## src/rtl/seg_scan_pkg.sv

```systemverilog
`default_nettype none
// ============================================================================
//  Module   : seg_scan_pkg
//  Brief    : Segment codes, field positions and scan FSM states shared by the
//             7-segment scan-bus decoder and its decode helper.
//  Revision : 1.0  initial release
// ============================================================================
package seg_scan_pkg;

    // gfedcba, active-high
    localparam logic [6:0] C_SEG_0     = 7'h3F;
    localparam logic [6:0] C_SEG_1     = 7'h06;
    localparam logic [6:0] C_SEG_2     = 7'h5B;
    localparam logic [6:0] C_SEG_3     = 7'h4F;
    localparam logic [6:0] C_SEG_4     = 7'h66;
    localparam logic [6:0] C_SEG_5     = 7'h6D;
    localparam logic [6:0] C_SEG_6     = 7'h7D;
    localparam logic [6:0] C_SEG_7     = 7'h07;
    localparam logic [6:0] C_SEG_8     = 7'h7F;
    localparam logic [6:0] C_SEG_9     = 7'h6F;
    localparam logic [6:0] C_SEG_A     = 7'h77;
    localparam logic [6:0] C_SEG_B     = 7'h7C;
    localparam logic [6:0] C_SEG_C     = 7'h39;
    localparam logic [6:0] C_SEG_D     = 7'h5E;
    localparam logic [6:0] C_SEG_E     = 7'h79;
    localparam logic [6:0] C_SEG_F     = 7'h71;
    localparam logic [6:0] C_SEG_BLANK = 7'h00;

    localparam int C_SEG_MSB = 6;
    localparam int C_DP_BIT  = 7;

    typedef enum logic [1:0] {
        S_IDLE   = 2'd0,
        S_SETTLE = 2'd1,
        S_DONE   = 2'd2
    } scan_state_t;

endpackage
`default_nettype wire

```

## src/rtl/seg7_decode.sv

```systemverilog
`default_nettype none
// ============================================================================
//  Module   : seg7_decode
//  Brief    : Combinational 7-segment pattern to hex nibble decoder with
//             decimal-point, blank and invalid-pattern flags.
//  Revision : 1.0  initial release
// ============================================================================
module seg7_decode
    import seg_scan_pkg::*;
(
    input  logic [7:0] seg,
    output logic [3:0] nibble,
    output logic       dp,
    output logic       blank,
    output logic       err
);

    always_comb begin
        nibble = 4'h0;
        blank  = 1'b0;
        err    = 1'b0;
        dp     = seg[C_DP_BIT];
        case (seg[C_SEG_MSB:0])
            C_SEG_0:     nibble = 4'h0;
            C_SEG_1:     nibble = 4'h1;
            C_SEG_2:     nibble = 4'h2;
            C_SEG_3:     nibble = 4'h3;
            C_SEG_4:     nibble = 4'h4;
            C_SEG_5:     nibble = 4'h5;
            C_SEG_6:     nibble = 4'h6;
            C_SEG_7:     nibble = 4'h7;
            C_SEG_8:     nibble = 4'h8;
            C_SEG_9:     nibble = 4'h9;
            C_SEG_A:     nibble = 4'hA;
            C_SEG_B:     nibble = 4'hB;
            C_SEG_C:     nibble = 4'hC;
            C_SEG_D:     nibble = 4'hD;
            C_SEG_E:     nibble = 4'hE;
            C_SEG_F:     nibble = 4'hF;
            C_SEG_BLANK: blank  = 1'b1;
            default:     err    = 1'b1;
        endcase
    end

endmodule
`default_nettype wire

```

## src/rtl/seg_scan_decoder.sv

```systemverilog
`default_nettype none
// ============================================================================
//  Module   : seg_scan_decoder
//  Brief    : Samples a multiplexed 7-segment scan bus, rebuilds 8-digit frames
//             and commits a frame once it repeats across consecutive scans.
//  Revision : 1.0  initial release
// ============================================================================
module seg_scan_decoder
    import seg_scan_pkg::*;
#(
    parameter int   SETTLE         = 4,
    parameter int   STABLE_FRAMES  = 2,
    parameter int   TIMEOUT        = 65535,
    parameter logic BIT_ACTIVE_LOW = 1'b0,
    parameter logic SEG_ACTIVE_LOW = 1'b0
) (
    input  logic        clk,
    input  logic        rst_n,
    input  logic [7:0]  bit_sel,
    input  logic [7:0]  seg,
    input  logic [7:0]  light,
    output logic [31:0] digits,
    output logic [7:0]  dp,
    output logic [7:0]  blank,
    output logic [7:0]  err,
    output logic [7:0]  light_q,
    output logic        frame_valid,
    output logic        scan_lost
);

    localparam int C_SETTLE_W = (SETTLE > 1) ? $clog2(SETTLE) : 1;
    localparam int C_STABLE_W = $clog2(STABLE_FRAMES + 1);
    localparam int C_IDLE_W   = (TIMEOUT > 1) ? $clog2(TIMEOUT) : 1;
    localparam logic [C_SETTLE_W-1:0] C_SETTLE_MAX = C_SETTLE_W'(SETTLE - 1);
    localparam logic [C_STABLE_W-1:0] C_STABLE_MAX = C_STABLE_W'(STABLE_FRAMES);
    localparam logic [C_IDLE_W-1:0]   C_IDLE_MAX   = C_IDLE_W'(TIMEOUT - 1);

    logic [7:0] r_bit_s1, r_bit_s2, r_seg_s1, r_seg_s2, r_light_s1, r_light_s2;

    always_ff @(posedge clk or negedge rst_n) begin
        if (!rst_n) begin
            r_bit_s1   <= '0;
            r_bit_s2   <= '0;
            r_seg_s1   <= '0;
            r_seg_s2   <= '0;
            r_light_s1 <= '0;
            r_light_s2 <= '0;
        end else begin
            r_bit_s1   <= bit_sel;
            r_bit_s2   <= r_bit_s1;
            r_seg_s1   <= seg;
            r_seg_s2   <= r_seg_s1;
            r_light_s1 <= light;
            r_light_s2 <= r_light_s1;
        end
    end

    logic [7:0] w_sel, w_seg;
    logic       w_onehot;
    logic [2:0] w_sel_idx;

    assign w_sel    = BIT_ACTIVE_LOW ? ~r_bit_s2 : r_bit_s2;
    assign w_seg    = SEG_ACTIVE_LOW ? ~r_seg_s2 : r_seg_s2;
    assign w_onehot = (w_sel != 8'd0) && ((w_sel & (w_sel - 8'd1)) == 8'd0);

    always_comb begin
        w_sel_idx = 3'd0;
        for (int i = 0; i < 8; i++) begin
            if (w_sel[i]) w_sel_idx = 3'(i);
        end
    end

    scan_state_t           r_state, w_state_nxt;
    logic [2:0]            r_idx, w_idx_nxt;
    logic [C_SETTLE_W-1:0] r_settle_cnt, w_settle_nxt;
    logic                  w_sample, w_timeout;
    logic [C_IDLE_W-1:0]   r_idle_cnt;
    logic                  r_scan_lost;

    // The cycle a new select is first seen counts as the first settle cycle.
    always_comb begin
        w_state_nxt  = r_state;
        w_idx_nxt    = r_idx;
        w_settle_nxt = r_settle_cnt;
        w_sample     = 1'b0;
        if (!w_onehot) begin
            w_state_nxt  = S_IDLE;
            w_settle_nxt = '0;
        end else if (r_state == S_IDLE || w_sel_idx != r_idx) begin
            w_idx_nxt = w_sel_idx;
            if (SETTLE <= 1) begin
                w_sample     = 1'b1;
                w_state_nxt  = S_DONE;
                w_settle_nxt = '0;
            end else begin
                w_state_nxt  = S_SETTLE;
                w_settle_nxt = C_SETTLE_W'(1);
            end
        end else if (r_state == S_SETTLE) begin
            if (r_settle_cnt == C_SETTLE_MAX) begin
                w_sample     = 1'b1;
                w_state_nxt  = S_DONE;
                w_settle_nxt = '0;
            end else begin
                w_settle_nxt = r_settle_cnt + 1'b1;
            end
        end
    end

    assign w_timeout = !w_sample && !r_scan_lost && (r_idle_cnt == C_IDLE_MAX);

    always_ff @(posedge clk or negedge rst_n) begin
        if (!rst_n) begin
            r_state      <= S_IDLE;
            r_idx        <= '0;
            r_settle_cnt <= '0;
        end else if (w_timeout) begin
            r_state      <= S_IDLE;
            r_settle_cnt <= '0;
        end else begin
            r_state      <= w_state_nxt;
            r_idx        <= w_idx_nxt;
            r_settle_cnt <= w_settle_nxt;
        end
    end

    logic [3:0] w_nibble;
    logic       w_dp, w_blank, w_err;

    seg7_decode u_decode (
        .seg    (w_seg),
        .nibble (w_nibble),
        .dp     (w_dp),
        .blank  (w_blank),
        .err    (w_err)
    );

    logic [31:0] r_work_digits, r_prev_digits, r_digits;
    logic [7:0]  r_work_dp, r_work_blank, r_work_err, r_mask;
    logic [7:0]  r_prev_dp, r_prev_blank, r_prev_err;
    logic [7:0]  r_dp, r_blank, r_err, r_light_q;
    logic        r_complete, r_frame_valid;
    logic [C_STABLE_W-1:0] r_stable, w_stable_nxt;
    logic [7:0]  w_mask_set;
    logic        w_same;

    assign w_mask_set = r_mask | (8'd1 << w_idx_nxt);

    always_ff @(posedge clk or negedge rst_n) begin
        if (!rst_n) begin
            r_work_digits <= '0;
            r_work_dp     <= '0;
            r_work_blank  <= '0;
            r_work_err    <= '0;
            r_mask        <= '0;
            r_complete    <= 1'b0;
        end else begin
            r_complete <= 1'b0;
            if (w_sample) begin
                r_work_digits[{w_idx_nxt, 2'b00} +: 4] <= w_nibble;
                r_work_dp[w_idx_nxt]    <= w_dp;
                r_work_blank[w_idx_nxt] <= w_blank;
                r_work_err[w_idx_nxt]   <= w_err;
                if (w_mask_set == 8'hFF) begin
                    r_mask     <= '0;
                    r_complete <= 1'b1;
                end else begin
                    r_mask <= w_mask_set;
                end
            end else if (w_timeout) begin
                r_mask <= '0;
            end
        end
    end

    assign w_same = (r_work_digits == r_prev_digits) && (r_work_dp == r_prev_dp) &&
                    (r_work_blank == r_prev_blank) && (r_work_err == r_prev_err);

    always_comb begin
        w_stable_nxt = C_STABLE_W'(1);
        if (w_same) begin
            w_stable_nxt = (r_stable == C_STABLE_MAX) ? r_stable : r_stable + 1'b1;
        end
    end

    // Commit only on the transition into the saturated count, so a frame that
    // keeps repeating does not pulse frame_valid again.
    always_ff @(posedge clk or negedge rst_n) begin
        if (!rst_n) begin
            r_prev_digits <= '0;
            r_prev_dp     <= '0;
            r_prev_blank  <= '0;
            r_prev_err    <= '0;
            r_stable      <= '0;
            r_digits      <= '0;
            r_dp          <= '0;
            r_blank       <= 8'hFF;
            r_err         <= '0;
            r_light_q     <= '0;
            r_frame_valid <= 1'b0;
        end else begin
            r_frame_valid <= 1'b0;
            if (w_timeout) begin
                r_stable <= '0;
            end else if (r_complete) begin
                r_prev_digits <= r_work_digits;
                r_prev_dp     <= r_work_dp;
                r_prev_blank  <= r_work_blank;
                r_prev_err    <= r_work_err;
                r_stable      <= w_stable_nxt;
                if (w_stable_nxt == C_STABLE_MAX && r_stable != C_STABLE_MAX) begin
                    r_digits      <= r_work_digits;
                    r_dp          <= r_work_dp;
                    r_blank       <= r_work_blank;
                    r_err         <= r_work_err;
                    r_light_q     <= r_light_s2;
                    r_frame_valid <= 1'b1;
                end
            end
        end
    end

    always_ff @(posedge clk or negedge rst_n) begin
        if (!rst_n) begin
            r_idle_cnt  <= '0;
            r_scan_lost <= 1'b0;
        end else if (w_sample) begin
            r_idle_cnt  <= '0;
            r_scan_lost <= 1'b0;
        end else begin
            if (r_idle_cnt != C_IDLE_MAX) r_idle_cnt <= r_idle_cnt + 1'b1;
            if (w_timeout) r_scan_lost <= 1'b1;
        end
    end

    assign digits      = r_digits;
    assign dp          = r_dp;
    assign blank       = r_blank;
    assign err         = r_err;
    assign light_q     = r_light_q;
    assign frame_valid = r_frame_valid;
    assign scan_lost   = r_scan_lost;

endmodule
`default_nettype wire

```

## config.mk

```make
export PLATFORM = ihp-sg13g2
export DESIGN_NAME = seg_scan_decoder
export DESIGN_NICKNAME = d
export VERILOG_FILES = /design/src/rtl/seg_scan_pkg.sv /design/src/rtl/seg7_decode.sv /design/src/rtl/seg_scan_decoder.sv
export SDC_FILE = /design/constraint.sdc
export NUM_CORES = 1
export LEC_CHECK = 0
export ABC_CLOCK_PERIOD_IN_PS = 2100
export BUFFER_PORTS_ARGS = -buffer_cell sg13g2_buf_4
export CELL_PAD_IN_SITES_DETAIL_PLACEMENT = 1
export CELL_PAD_IN_SITES_GLOBAL_PLACEMENT = 1
export CORE_MARGIN = 24
export CORE_UTILIZATION = 50
export CTS_CLUSTER_DIAMETER = 200
export DETAILED_ROUTE_END_ITERATION = 8
export PLACE_DENSITY = 0.89
export SYNTH_ARGS = -nofsm -noshare
export SYNTH_HDL_FRONTEND = slang
export SYNTH_SLANG_ARGS = --single-unit
```

## constraint.sdc

```tcl
create_clock -name clk -period 2.1 [get_ports clk]
set_clock_uncertainty 0.15 [all_clocks]
set_input_delay 0.105 -clock clk [delete_from_list [all_inputs] [get_ports clk]]
set_output_delay 0.105 -clock clk [all_outputs]
set_load 0.05 [all_outputs]
```

==> results.py, run 1 <==
metrics = {
    "synthesis": {
        "yosys_register_bits": 260,
        "synth_compound_area_share_pct": 3.46,
        "synthXorXnorAreaFrac_pct": 5.35,
        "synth_comb_area_leader": "multiplexers",
        "syn_nets": 905,
        "ys_seq_area_share_pct": 61.8,
        "synth_area_sq_mm": 0.0206,
        "avgSynthCellArea_sq_um": 23.5,
        "synth_cells": 879,
        "synth_top_cell_by_area": "dfrbpq_1",
        "synth_cell_type_count": 34,
        "synthSimpleGateAreaFrac_pct": 8.89,
        "synthFlopType": "dfrbpq_1",
        "ys_top_cells_by_area": "dfrbpq_1 62%, mux2_1 16%, xor2_1 3.5%",
        "ys_warn_count": 1,
        "synthMuxAreaShare_pct": 15.6,
        "yosysTopAreaCellShare_pct": 61.8,
    },
    "power_and_ir_drop": {
        "clockPowerShare_pct": 39.5,
        "netSwitchingPower_w": 0.00174,
        "p_comb_share_pct": 2.5,
        "switching_share_pct": 14.9,
        "power_frac_seq_pct": 58.0,
        "power.internal_w": 0.00992,
        "peakVddDrop_mv": 13.0,
        "powerDensity_mw_per_mm2": 463,
        "p_leak_nw": 1080,
    },
    "worst_setup_path": {
        "cp_slowest_cell": "a221oi_1",
        "path_max_fanout": 7,
        "setup.worst_path.start_class": "register",
        "reg2reg_from": "r_bit_s2[4]$_DFF_PN0_",
        "end_kind": "register",
        "r2r_slack_ps": -140,
        "cp_num_buf_inv": 10,
        "ff2ff_path_depth": 16,
        "crit_required_ps": 2130,
        "crit_chain": "or2_2 > nor4_1 > o21ai_1 > a221oi_1 > buf_1 > buf_1 > buf_1 > buf_1 > buf_1 > buf_1 > buf_1 > buf_1 > buf_1 > buf_1 > nand2_1 > a21oi_1",
        "cp_slowest_stage_delay_ps": 230,
        "cp.arrival_ps": 2280,
        "crit_family": "buffers and inverters",
        "r2r-end": "r_state[1]$_DFFE_PN0P_",
        "crit_top_cell": "buf_1",
        "crit_type": "reg -> reg",
    },
    "run_status": {
        "failed_checks": "setup timing",
        "status": "finished, violations left",
    },
    "sta": {
        "slew_headroom_pct": 84.6,
        "finalMaxSlewViolations": 0,
        "setup_ws_ps": -144,
        "hold_slack_ps": 40.7,
        "drv_fanout": 0,
        "rsz0062_at_grt": "true",
        "min_period_ps": 2240,
        "setup_tns_ps": -1970,
        "max_freq_ghz": 0.446,
        "worst_slew_pin_slew_ps": 387,
        "setup_viol": 67,
        "hold_viol": 0,
        "fin_crit_sh_pct": 107,
    },
    "placed_design": {
        "placed_cell_area_sq_mm": 0.0223,
        "dp_hpwl_um": 27500,
        "dp.cells": 1025,
        "gp_routability_congestion": 0.491,
        "io_buffers": 91,
    },
    "hold_path": {
        "hp-class": "reg -> reg",
        "holdPathStages": 0,
        "min_to": "r_seg_s2[3]$_DFF_PN0_",
        "hold_start": "r_seg_s1[3]$_DFF_PN0_",
    },
    "clock_tree": {
        "clk_latency_ps": 310,
        "clk_pin_slew_worst_paths_ps": 30,
        "cts_sinks": 260,
        "cts_made_buffers": 42,
        "cts.path.max_buffers": 3,
        "h-tree-depth": 3,
        "cts-root-buf": "buf_8",
        "tritoncts": "done",
    },
    "drt": {
        "wirelength_um": 42700,
        "drt-metal2-wl_um": 25100,
        "drtAntennaViolNets": 0,
        "dr_total_vias": 7585,
        "wl_per_cell_um": 37.7,
        "drt_iter0_drc": 431,
        "routed_via_density": 6.71,
        "metal3_length_um": 16300,
        "dr_wl_metal4_um": 1270,
        "drt_first_pass_iters": 4,
        "drc_errors": 0,
    },
    "die": {
        "die_h_um": 251,
        "rows": 53,
        "pin_count": 92,
        "start_util_pct": 50.7,
        "core_sq_mm": 0.0407,
        "nWellTaps": 0,
        "die_x_um": 251,
        "die-area_sq_mm": 0.0630,
    },
    "grt": {
        "first_global_vias": 7987,
        "antenna_found_initial": 0,
        "grt_pass1_wl_um": 62000,
        "grt_max_degree": 9,
        "grtUsageTotal_pct": 8.60,
        "overflow": 0,
    },
    "flow_run": {
        "cap_viol_max_count": 0,
    },
    "cells_and_area": {
        "instances_no_fill": 1131,
        "layout_common_cells": "253 x dfrbpq_1, 177 x mux2_1, 110 x buf_1, 93 x buf_4, 49 x xor2_1",
        "diodes": 0,
        "drive_gt1_share_pct": 18.7,
        "nets": 1151,
        "layout_commonest_cell": "dfrbpq_1",
        "final_area_sq_mm": 0.0252,
        "area_growth_pct": 22.1,
    },
}
==> final cells by class <==
type	count	area [sq um]
fill	2220	15500
sequential	260	12700
multi-input combinational	520	6940
timing repair buffer	264	3250
clock buffer	49	2030
inverter	37	203
clock inverter	1	10.9
==> state kept, by name, indices dropped and copies added, names as in the netlist, 8 cells and up <==
name / count
r_idle_cnt: 16
r_light_s2: 8
r_seg_s1: 8
r_bit_s1: 8
r_prev_blank: 8
r_prev_dp: 8
err: 8
r_bit_s2: 8
r_seg_s2: 8
r_light_s1: 8
digits: 32
r_work_err: 8
blank: 8
r_work_digits: 32
r_prev_digits: 32
r_prev_err: 8
r_work_dp: 8
light_q: 8
r_mask: 8
dp: 8
r_work_blank: 8
==> timing repair <==
action / CTS / global route
setup buffers: 3 / 28
resized for setup: 7 / 27
endpoints found under the hold margin: 28 / 0
hold buffers: 25 / 0
setup endpoints to repair: 64 / 180
pin swaps: 8 / 12
==> metrics by stage <==
step / power, W / setup slack [ps] / utilization [%]
after CTS: 0.0116 / 0.130 / 61.0
after global routing: 0.0119 / -204 / 61.9
after detailed placement: 0.00707 / -43.8 / 54.8
after global placement: 0.00706 / 59.2 / 54.8
final: 0.0117 / -144 / 61.9
after floorplan: 0.00694 / 256 / -
==> power by group through the flow <==
stage	logic [W]	clock network (W)	registers, W
after floorplan	0.000148	0	0.00679
after global placement	0.000245	0	0.00681
after detailed placement	0.000253	0	0.00681
after CTS	0.000287	0.00460	0.00676
after global routing	0.000324	0.00481	0.00677
final	0.000297	0.00461	0.00676
==> how the worst max path moves through the flow <==
stage	endpoint	startpoint	cells past startpoint
finish	r_state[1]$_DFFE_PN0P_	r_bit_s2[4]$_DFF_PN0_	16
global route	r_state[1]$_DFFE_PN0P_	r_bit_s2[4]$_DFF_PN0_	16
CTS	r_mask[7]$_DFFE_PN0P_	r_bit_s2[1]$_DFF_PN0_	9
detailed placement	blank[7]$_DFFE_PN1P_	r_prev_digits[28]$_DFFE_PN0P_	11
global placement	digits[25]$_DFFE_PN0P_	r_prev_digits[28]$_DFFE_PN0P_	11
floorplan	r_complete$_DFF_PN0_	r_bit_s2[1]$_DFF_PN0_	11
==> synth_stat cells (15+ instances only) <==
cell	n
buf_8	15
buf_1	19
mux2_1	177
xor2_1	49
and2_1	15
buf_2	15
a21oi_1	19
nor4_1	17
nand2_1	25
o21ai_1	25
xnor2_1	27
nor3_1	20
inv_1	37
dfrbpq_1	260
a22oi_1	16
nand3_1	16
nor2_1	44
==> per-layer routing <==
| metal | share of wire [%] | up-vias | global-route usage [%] |
|---|---|---|---|
| Metal3 | 38 | 143 | 12.0 |
| Metal2 | 59 | 3704 | 23.6 |
| Metal4 | 3.0 | 0 | 0.0767 |
| Metal5 | 0 | - | 0 |
| Metal1 | - | 3738 | - |
==> cells by family (layout without fill, tap and decap cells) <==
| family | after synthesis | count (layout) |
|---|---|---|
| AOI/OAI and AO/OA | 70 | 70 |
| xor gates and xnor gates | 76 | 76 |
| buffers and inverters | 99 | 351 |
| DFF | 260 | 260 |
| muxes | 177 | 177 |
| and+or+nand+nor | 197 | 197 |
(Power assumes the default switching activity.)
==> inputs of run 2 (changes only) <==
Settings changed: ABC_CLOCK_PERIOD_IN_PS 2100 to 2200, CAP_MARGIN set to 20, SKIP_LAST_GASP set to 1.
Clock period 2.1 ns to 2.2 ns, I/O delays scaled along.
==> results.py, run 2 (synthesis results as in run 1) <==
metrics = {
    "drt": {
        "drt_first_pass_iters": 4,
        "dr_total_vias": 7314,
        "drt_iter0_drc": 277,
        "drtAntennaViolNets": 0,
        "dr_wl_metal4_um": 1230,
        "wirelength_um": 39400,
        "drc_errors": 0,
        "routed_via_density": 6.65,
        "drt-metal2-wl_um": 22000,
        "wl_per_cell_um": 35.8,
        "metal3_length_um": 16100,
    },
    "sta": {
        "hold_viol": 0,
        "min_period_ps": 2160,
        "drv_fanout": 0,
        "hold_slack_ps": 36.6,
        "finalMaxSlewViolations": 0,
        "max_freq_ghz": 0.464,
        "worst_slew_pin_slew_ps": 401,
        "rsz0062_at_grt": "true",
        "setup_viol": 0,
        "slew_headroom_pct": 84.0,
        "fin_crit_sh_pct": 98.0,
    },
    "die": {
        "nWellTaps": 0,
        "pin_count": 92,
        "start_util_pct": 50.7,
        "core_sq_mm": 0.0407,
        "die_h_um": 251,
        "die_x_um": 251,
        "rows": 53,
        "die-area_sq_mm": 0.0630,
    },
    "grt": {
        "grtUsageTotal_pct": 8.29,
        "overflow": 0,
        "antenna_found_initial": 0,
        "grt_pass1_wl_um": 59900,
        "grt_max_degree": 9,
        "globalRoutemetal3Util_pct": 12.2,
        "grtUsagemetal2_pct": 21.5,
        "use_metal4_pct": 0.467,
        "top_usage_layer": "Metal2",
        "first_global_vias": 7922,
    },
    "worst_setup_path": {
        "crit_type": "reg -> reg",
        "setup.worst_path.start_class": "register",
        "worstSetupEndpoint": "digits[23]$_DFFE_PN0P_",
        "reg2reg_from": "r_work_digits[29]$_DFFE_PN0P_",
        "crit_required_ps": 2230,
        "cp.arrival_ps": 2190,
        "cp-startpoint": "r_work_digits[29]$_DFFE_PN0P_",
        "r2r-end": "digits[23]$_DFFE_PN0P_",
        "r2r_slack_ps": 40,
        "path_max_fanout": 8,
        "ff2ff_path_depth": 11,
        "end_kind": "register",
    },
    "cells_and_area": {
        "nets": 1120,
        "layout_commonest_cell": "dfrbpq_1",
        "drive_gt1_share_pct": 17.7,
        "area_growth_pct": 20.2,
        "layout_common_cells": "260 x dfrbpq_1, 177 x mux2_1, 99 x buf_4, 79 x buf_1, 49 x xor2_1",
        "instances_no_fill": 1100,
        "diodes": 0,
    },
    "clock_tree": {
        "clk_latency_ps": 310,
        "tritoncts": "done",
        "cts.path.max_buffers": 3,
        "cts_made_buffers": 42,
        "cts_sinks": 260,
        "h-tree-depth": 3,
        "cts-root-buf": "buf_8",
        "clk_pin_slew_worst_paths_ps": 30,
    },
    "placed_design": {
        "io_buffers": 91,
        "dp_hpwl_um": 26900,
        "gp_routability_congestion": 0.489,
        "dp.cells": 1016,
    },
    "flow_run": {
        "cap_viol_max_count": 0,
    },
    "run_status": {
        "status": "finished clean",
    },
    "hold_path": {
        "hp-class": "reg -> reg",
    },
    "power_and_ir_drop": {
        "powerDensity_mw_per_mm2": 448,
        "peakVddDrop_mv": 6.92,
        "p_leak_nw": 1100,
    },
}
run 2: changes by cell type in the layout (fill, tap and decap cells not counted), moves of 4 or more:
cell      change
buf_1        -31
buf_16        -4
buf_4         +6
dfrbpq_1      +7
dfrbpq_2      -7
run 2: power by group:
group	switching, W	internal [W]
sequential	0.0000277	0.00642
combinational	0.000175	0.000116
clock	0.00142	0.00293
run 2: per-stage QoR:
stage | power, W | setup slack [ps] | utilization, % | cell area (sq um) | TNS [ps]
2_1_floorplan | 0.00662 | 356 | - | 20600 | 0
3_3_place_gp | 0.00674 | 93.2 | 54.5 | 22200 | 0
3_5_place_dp | 0.00675 | -9.36 | 54.5 | 22200 | -14.6
4_1_cts | 0.0111 | 8.05 | 60.6 | 24600 | 0
5_1_grt | 0.0113 | -55.9 | 60.9 | 24800 | -1460
6_report | 0.0111 | 44.0 | 60.9 | 24800 | 0
run 2: layout make-up:
class / instances / area (sq um)
clock buffers: 49 / 2030
clock inverters: 1 / 10.9
fillers: 2216 / 15900
inverters: 37 / 201
multi-input cells: 520 / 6910
flip-flops and latches: 260 / 12700
repair buffers: 233 / 2880
run 2: critical path, cell delays in order (launching register included):
cell and delay (ps):
dfrbpq_1 240, xnor2_1 130, nand4_1 180, nor4_1 190, nand3_1 180, nor3_2 130
nand4_1 130, buf_2 130, nor2_2 120, buf_8 130, buf_1 130, mux2_1 190
run 2: layer usage:
layer / vias to the layer above / part of all wire (%)
Metal5: - / 0
Metal4: 0 / 3.1
Metal3: 128 / 41
Metal2: 3514 / 56
Metal1: 3672 / -
run 2: repair_timing:
| item | CTS | global route |
|---|---|---|
| hold endpoints to repair | 25 | 0 |
| gates resized for setup | 2 | 10 |
| hold buffers | 25 | 0 |
| setup buffers | 1 | 8 |
| setup endpoints to repair | 27 | 155 |
| pin swaps | 1 | 7 |
run 2: how the worst min path moves through the flow:
| stage | startpoint | endpoint | slack [ps] | cells after the start |
|---|---|---|---|---|
| after floorplan | bit_sel[0] | r_bit_s1[0]$_DFF_PN0_ | -8 | 0 |
| after global placement | r_bit_s1[3]$_DFF_PN0_ | r_bit_s2[3]$_DFF_PN0_ | 30 | 0 |
| after detailed placement | r_light_s1[4]$_DFF_PN0_ | r_light_s2[4]$_DFF_PN0_ | 30 | 0 |
| after CTS | r_light_s1[1]$_DFF_PN0_ | r_light_s2[1]$_DFF_PN0_ | 40 | 0 |
| after global routing | r_light_s1[3]$_DFF_PN0_ | r_light_s2[3]$_DFF_PN0_ | 40 | 0 |
| final | r_light_s1[1]$_DFF_PN0_ | r_light_s2[1]$_DFF_PN0_ | 40 | 0 |
==> inputs of run 3 (changes only) <==
Settings changed: ABC_CLOCK_PERIOD_IN_PS 2200 to 2300, HOLD_SLACK_MARGIN set to 0.12.
Clock period 2.2 ns to 2.3 ns, I/O delays scaled along.
==> results.py, run 3 (synthesis results as in run 1) <==
metrics = {
    "placed_design": {
        "dp.cells": 1010,
        "io_buffers": 91,
        "gp_routability_congestion": 0.491,
        "dp_hpwl_um": 27200,
    },
    "hold_path": {
        "hp-class": "reg -> reg",
        "hold_start": "r_light_s2[3]$_DFF_PN0_",
        "holdPathStages": 1,
        "min_to": "light_q[3]$_DFFE_PN0P_",
    },
    "sta": {
        "slew_headroom_pct": 74.8,
        "fin_crit_sh_pct": 95.9,
        "setup_viol": 0,
        "min_period_ps": 2210,
        "finalMaxSlewViolations": 0,
        "setup_tns_ps": 0,
        "drv_fanout": 0,
        "hold_viol": 0,
        "worst_slew_pin_slew_ps": 632,
        "max_freq_ghz": 0.453,
    },
    "power_and_ir_drop": {
        "power.internal_w": 0.00910,
        "p_leak_nw": 1070,
        "switching_share_pct": 14.8,
        "p_comb_share_pct": 3.0,
        "powerDensity_mw_per_mm2": 422,
        "clockPowerShare_pct": 39.2,
        "peakVddDrop_mv": 7.09,
        "p_total_w": 0.0107,
        "netSwitchingPower_w": 0.00158,
        "power_frac_seq_pct": 57.9,
    },
    "drt": {
        "routed_via_density": 6.63,
        "dr_total_vias": 7568,
        "drt_first_pass_iters": 4,
        "drt_iter0_drc": 369,
        "drtAntennaViolNets": 0,
        "wirelength_um": 42100,
        "wl_per_cell_um": 36.9,
        "drc_errors": 0,
    },
    "worst_setup_path": {
        "ff2ff_path_depth": 11,
        "r2r-end": "digits[24]$_DFFE_PN0P_",
        "cp_slowest_stage_delay_ps": 250,
        "cp.arrival_ps": 2230,
        "cp_slowest_cell": "dfrbpq_1",
        "reg2reg_from": "r_work_digits[16]$_DFFE_PN0P_",
        "crit_required_ps": 2330,
        "crit_chain": "xnor2_1 > nand4_1 > nor4_2 > nand3_1 > nor3_2 > nand4_1 > nor2_2 > buf_8 > buf_4 > buf_4 > mux2_1",
        "path_max_fanout": 8,
        "crit_type": "reg -> reg",
        "end_kind": "register",
        "setup.worst_path.start_class": "register",
        "r2r_slack_ps": 90,
    },
    "die": {
        "pin_count": 92,
        "rows": 53,
        "die_x_um": 251,
        "die_h_um": 251,
        "core_sq_mm": 0.0407,
        "die-area_sq_mm": 0.0630,
        "start_util_pct": 50.7,
        "nWellTaps": 0,
    },
    "clock_tree": {
        "clk_latency_ps": 310,
        "cts.path.max_buffers": 3,
        "tritoncts": "done",
        "h-tree-depth": 3,
        "clk_pin_slew_worst_paths_ps": 30,
        "cts-root-buf": "buf_8",
        "cts_made_buffers": 42,
        "cts_sinks": 260,
    },
    "grt": {
        "antenna_found_initial": 0,
        "overflow": 0,
        "grt_max_degree": 9,
        "first_global_vias": 8130,
        "grtUsageTotal_pct": 8.87,
        "grt_pass1_wl_um": 63400,
    },
    "cells_and_area": {
        "area_growth_pct": 22.9,
        "nets": 1161,
        "layout_commonest_cell": "dfrbpq_1",
        "drive_gt1_share_pct": 16.8,
        "layout_common_cells": "256 x dfrbpq_1, 177 x mux2_1, 95 x buf_4, 82 x buf_1, 73 x dlygate4sd3_1",
        "n_fill_cell": 2207,
        "diodes": 0,
        "instances_no_fill": 1141,
    },
    "flow_run": {
        "cap_viol_max_count": 0,
    },
    "run_status": {
        "status": "finished clean",
    },
}
-- run 3: cell types whose count changed in the layout (fill, tap and decap cells not counted), moves of 2 or more --
| cell | delta |
|---|---|
| dlygate4sd3_1 | +48 |
| buf_8 | -10 |
| buf_2 | +4 |
| buf_4 | -4 |
| dfrbpq_1 | -4 |
| dfrbpq_2 | +4 |
| buf_1 | +3 |
| or2_1 | -2 |
| or2_2 | +2 |
-- run 3: worst max-delay path by stage --
stage                                  start                endpoint  slack (ps)
5_1_grt                r_bit_s2[1]$_DFF_PN0_  light_q[1]$_DFFE_PN0P_         -20
3_5_place_dp           r_bit_s2[6]$_DFF_PN0_       dp[7]$_DFFE_PN0P_         -80
4_1_cts                r_bit_s2[6]$_DFF_PN0_  light_q[2]$_DFFE_PN0P_          20
3_3_place_gp    r_work_digits[2]$_DFFE_PN0P_  digits[12]$_DFFE_PN0P_         130
6_report       r_work_digits[16]$_DFFE_PN0P_  digits[24]$_DFFE_PN0P_          90
2_1_floorplan          r_bit_s2[1]$_DFF_PN0_    r_complete$_DFF_PN0_         460
-- run 3: cell type report --
| type | count | area [sq um] | share of cell area [%] |
|---|---|---|---|
| timing repair buffer | 274 | 3430 | 13.5 |
| inverter | 37 | 201 | 0.795 |
| clock buffer | 49 | 2030 | 8.00 |
| sequential | 260 | 12700 | 50.3 |
| clock inverter | 1 | 10.9 | 0.0430 |
| multi-input combinational | 520 | 6920 | 27.3 |
-- run 3: per-stage QoR --
step,util (%),instance area (sq um),hold slack [ps],setup slack [ps]
after floorplan,-,20600,-2.77,456
after global placement,54.0,21900,33.8,131
after CTS,61.9,25200,123,15.6
after detailed placement,54.0,22000,34.8,-76.7
after global routing,62.3,25300,159,-17.0
final,62.3,25300,148,93.6
-- run 3: critical path, delay by kind of cell, from the launching register on --
kind / cells / cell delay (ps)
xor+xnor: 1 / 120
mux: 1 / 180
flops: 1 / 250
simple gates: 6 / 1030
buf+inv: 3 / 350
-- run 3: power groups by stage --
stage,Combinational (W),Sequential [W],Clock (W)
after global routing,0.000345,0.00618,0.00438
after detailed placement,0.000227,0.00622,0
after floorplan,0.000135,0.00620,0
after CTS,0.000304,0.00618,0.00420
final,0.000316,0.00618,0.00418
after global placement,0.000221,0.00622,0
-- run 3: routing by layer --
| metal | routed length [um] | vias up | global-route usage [%] |
|---|---|---|---|
| Metal1 | - | 3759 | - |
| Metal2 | 24300 | 3623 | 24.2 |
| Metal3 | 16300 | 181 | 12.4 |
| Metal4 | 1540 | 5 | 0.195 |
| Metal5 | 59 | - | 0 |
-- run 3: timing repair --
action | CTS | global route
hold buffers | 72 | 1
resized for setup | 3 | 18
setup buffers | 0 | 8
pin swaps | 0 | 8
endpoints found under the hold margin | 68 | 1
setup endpoints to repair | 21 | 129
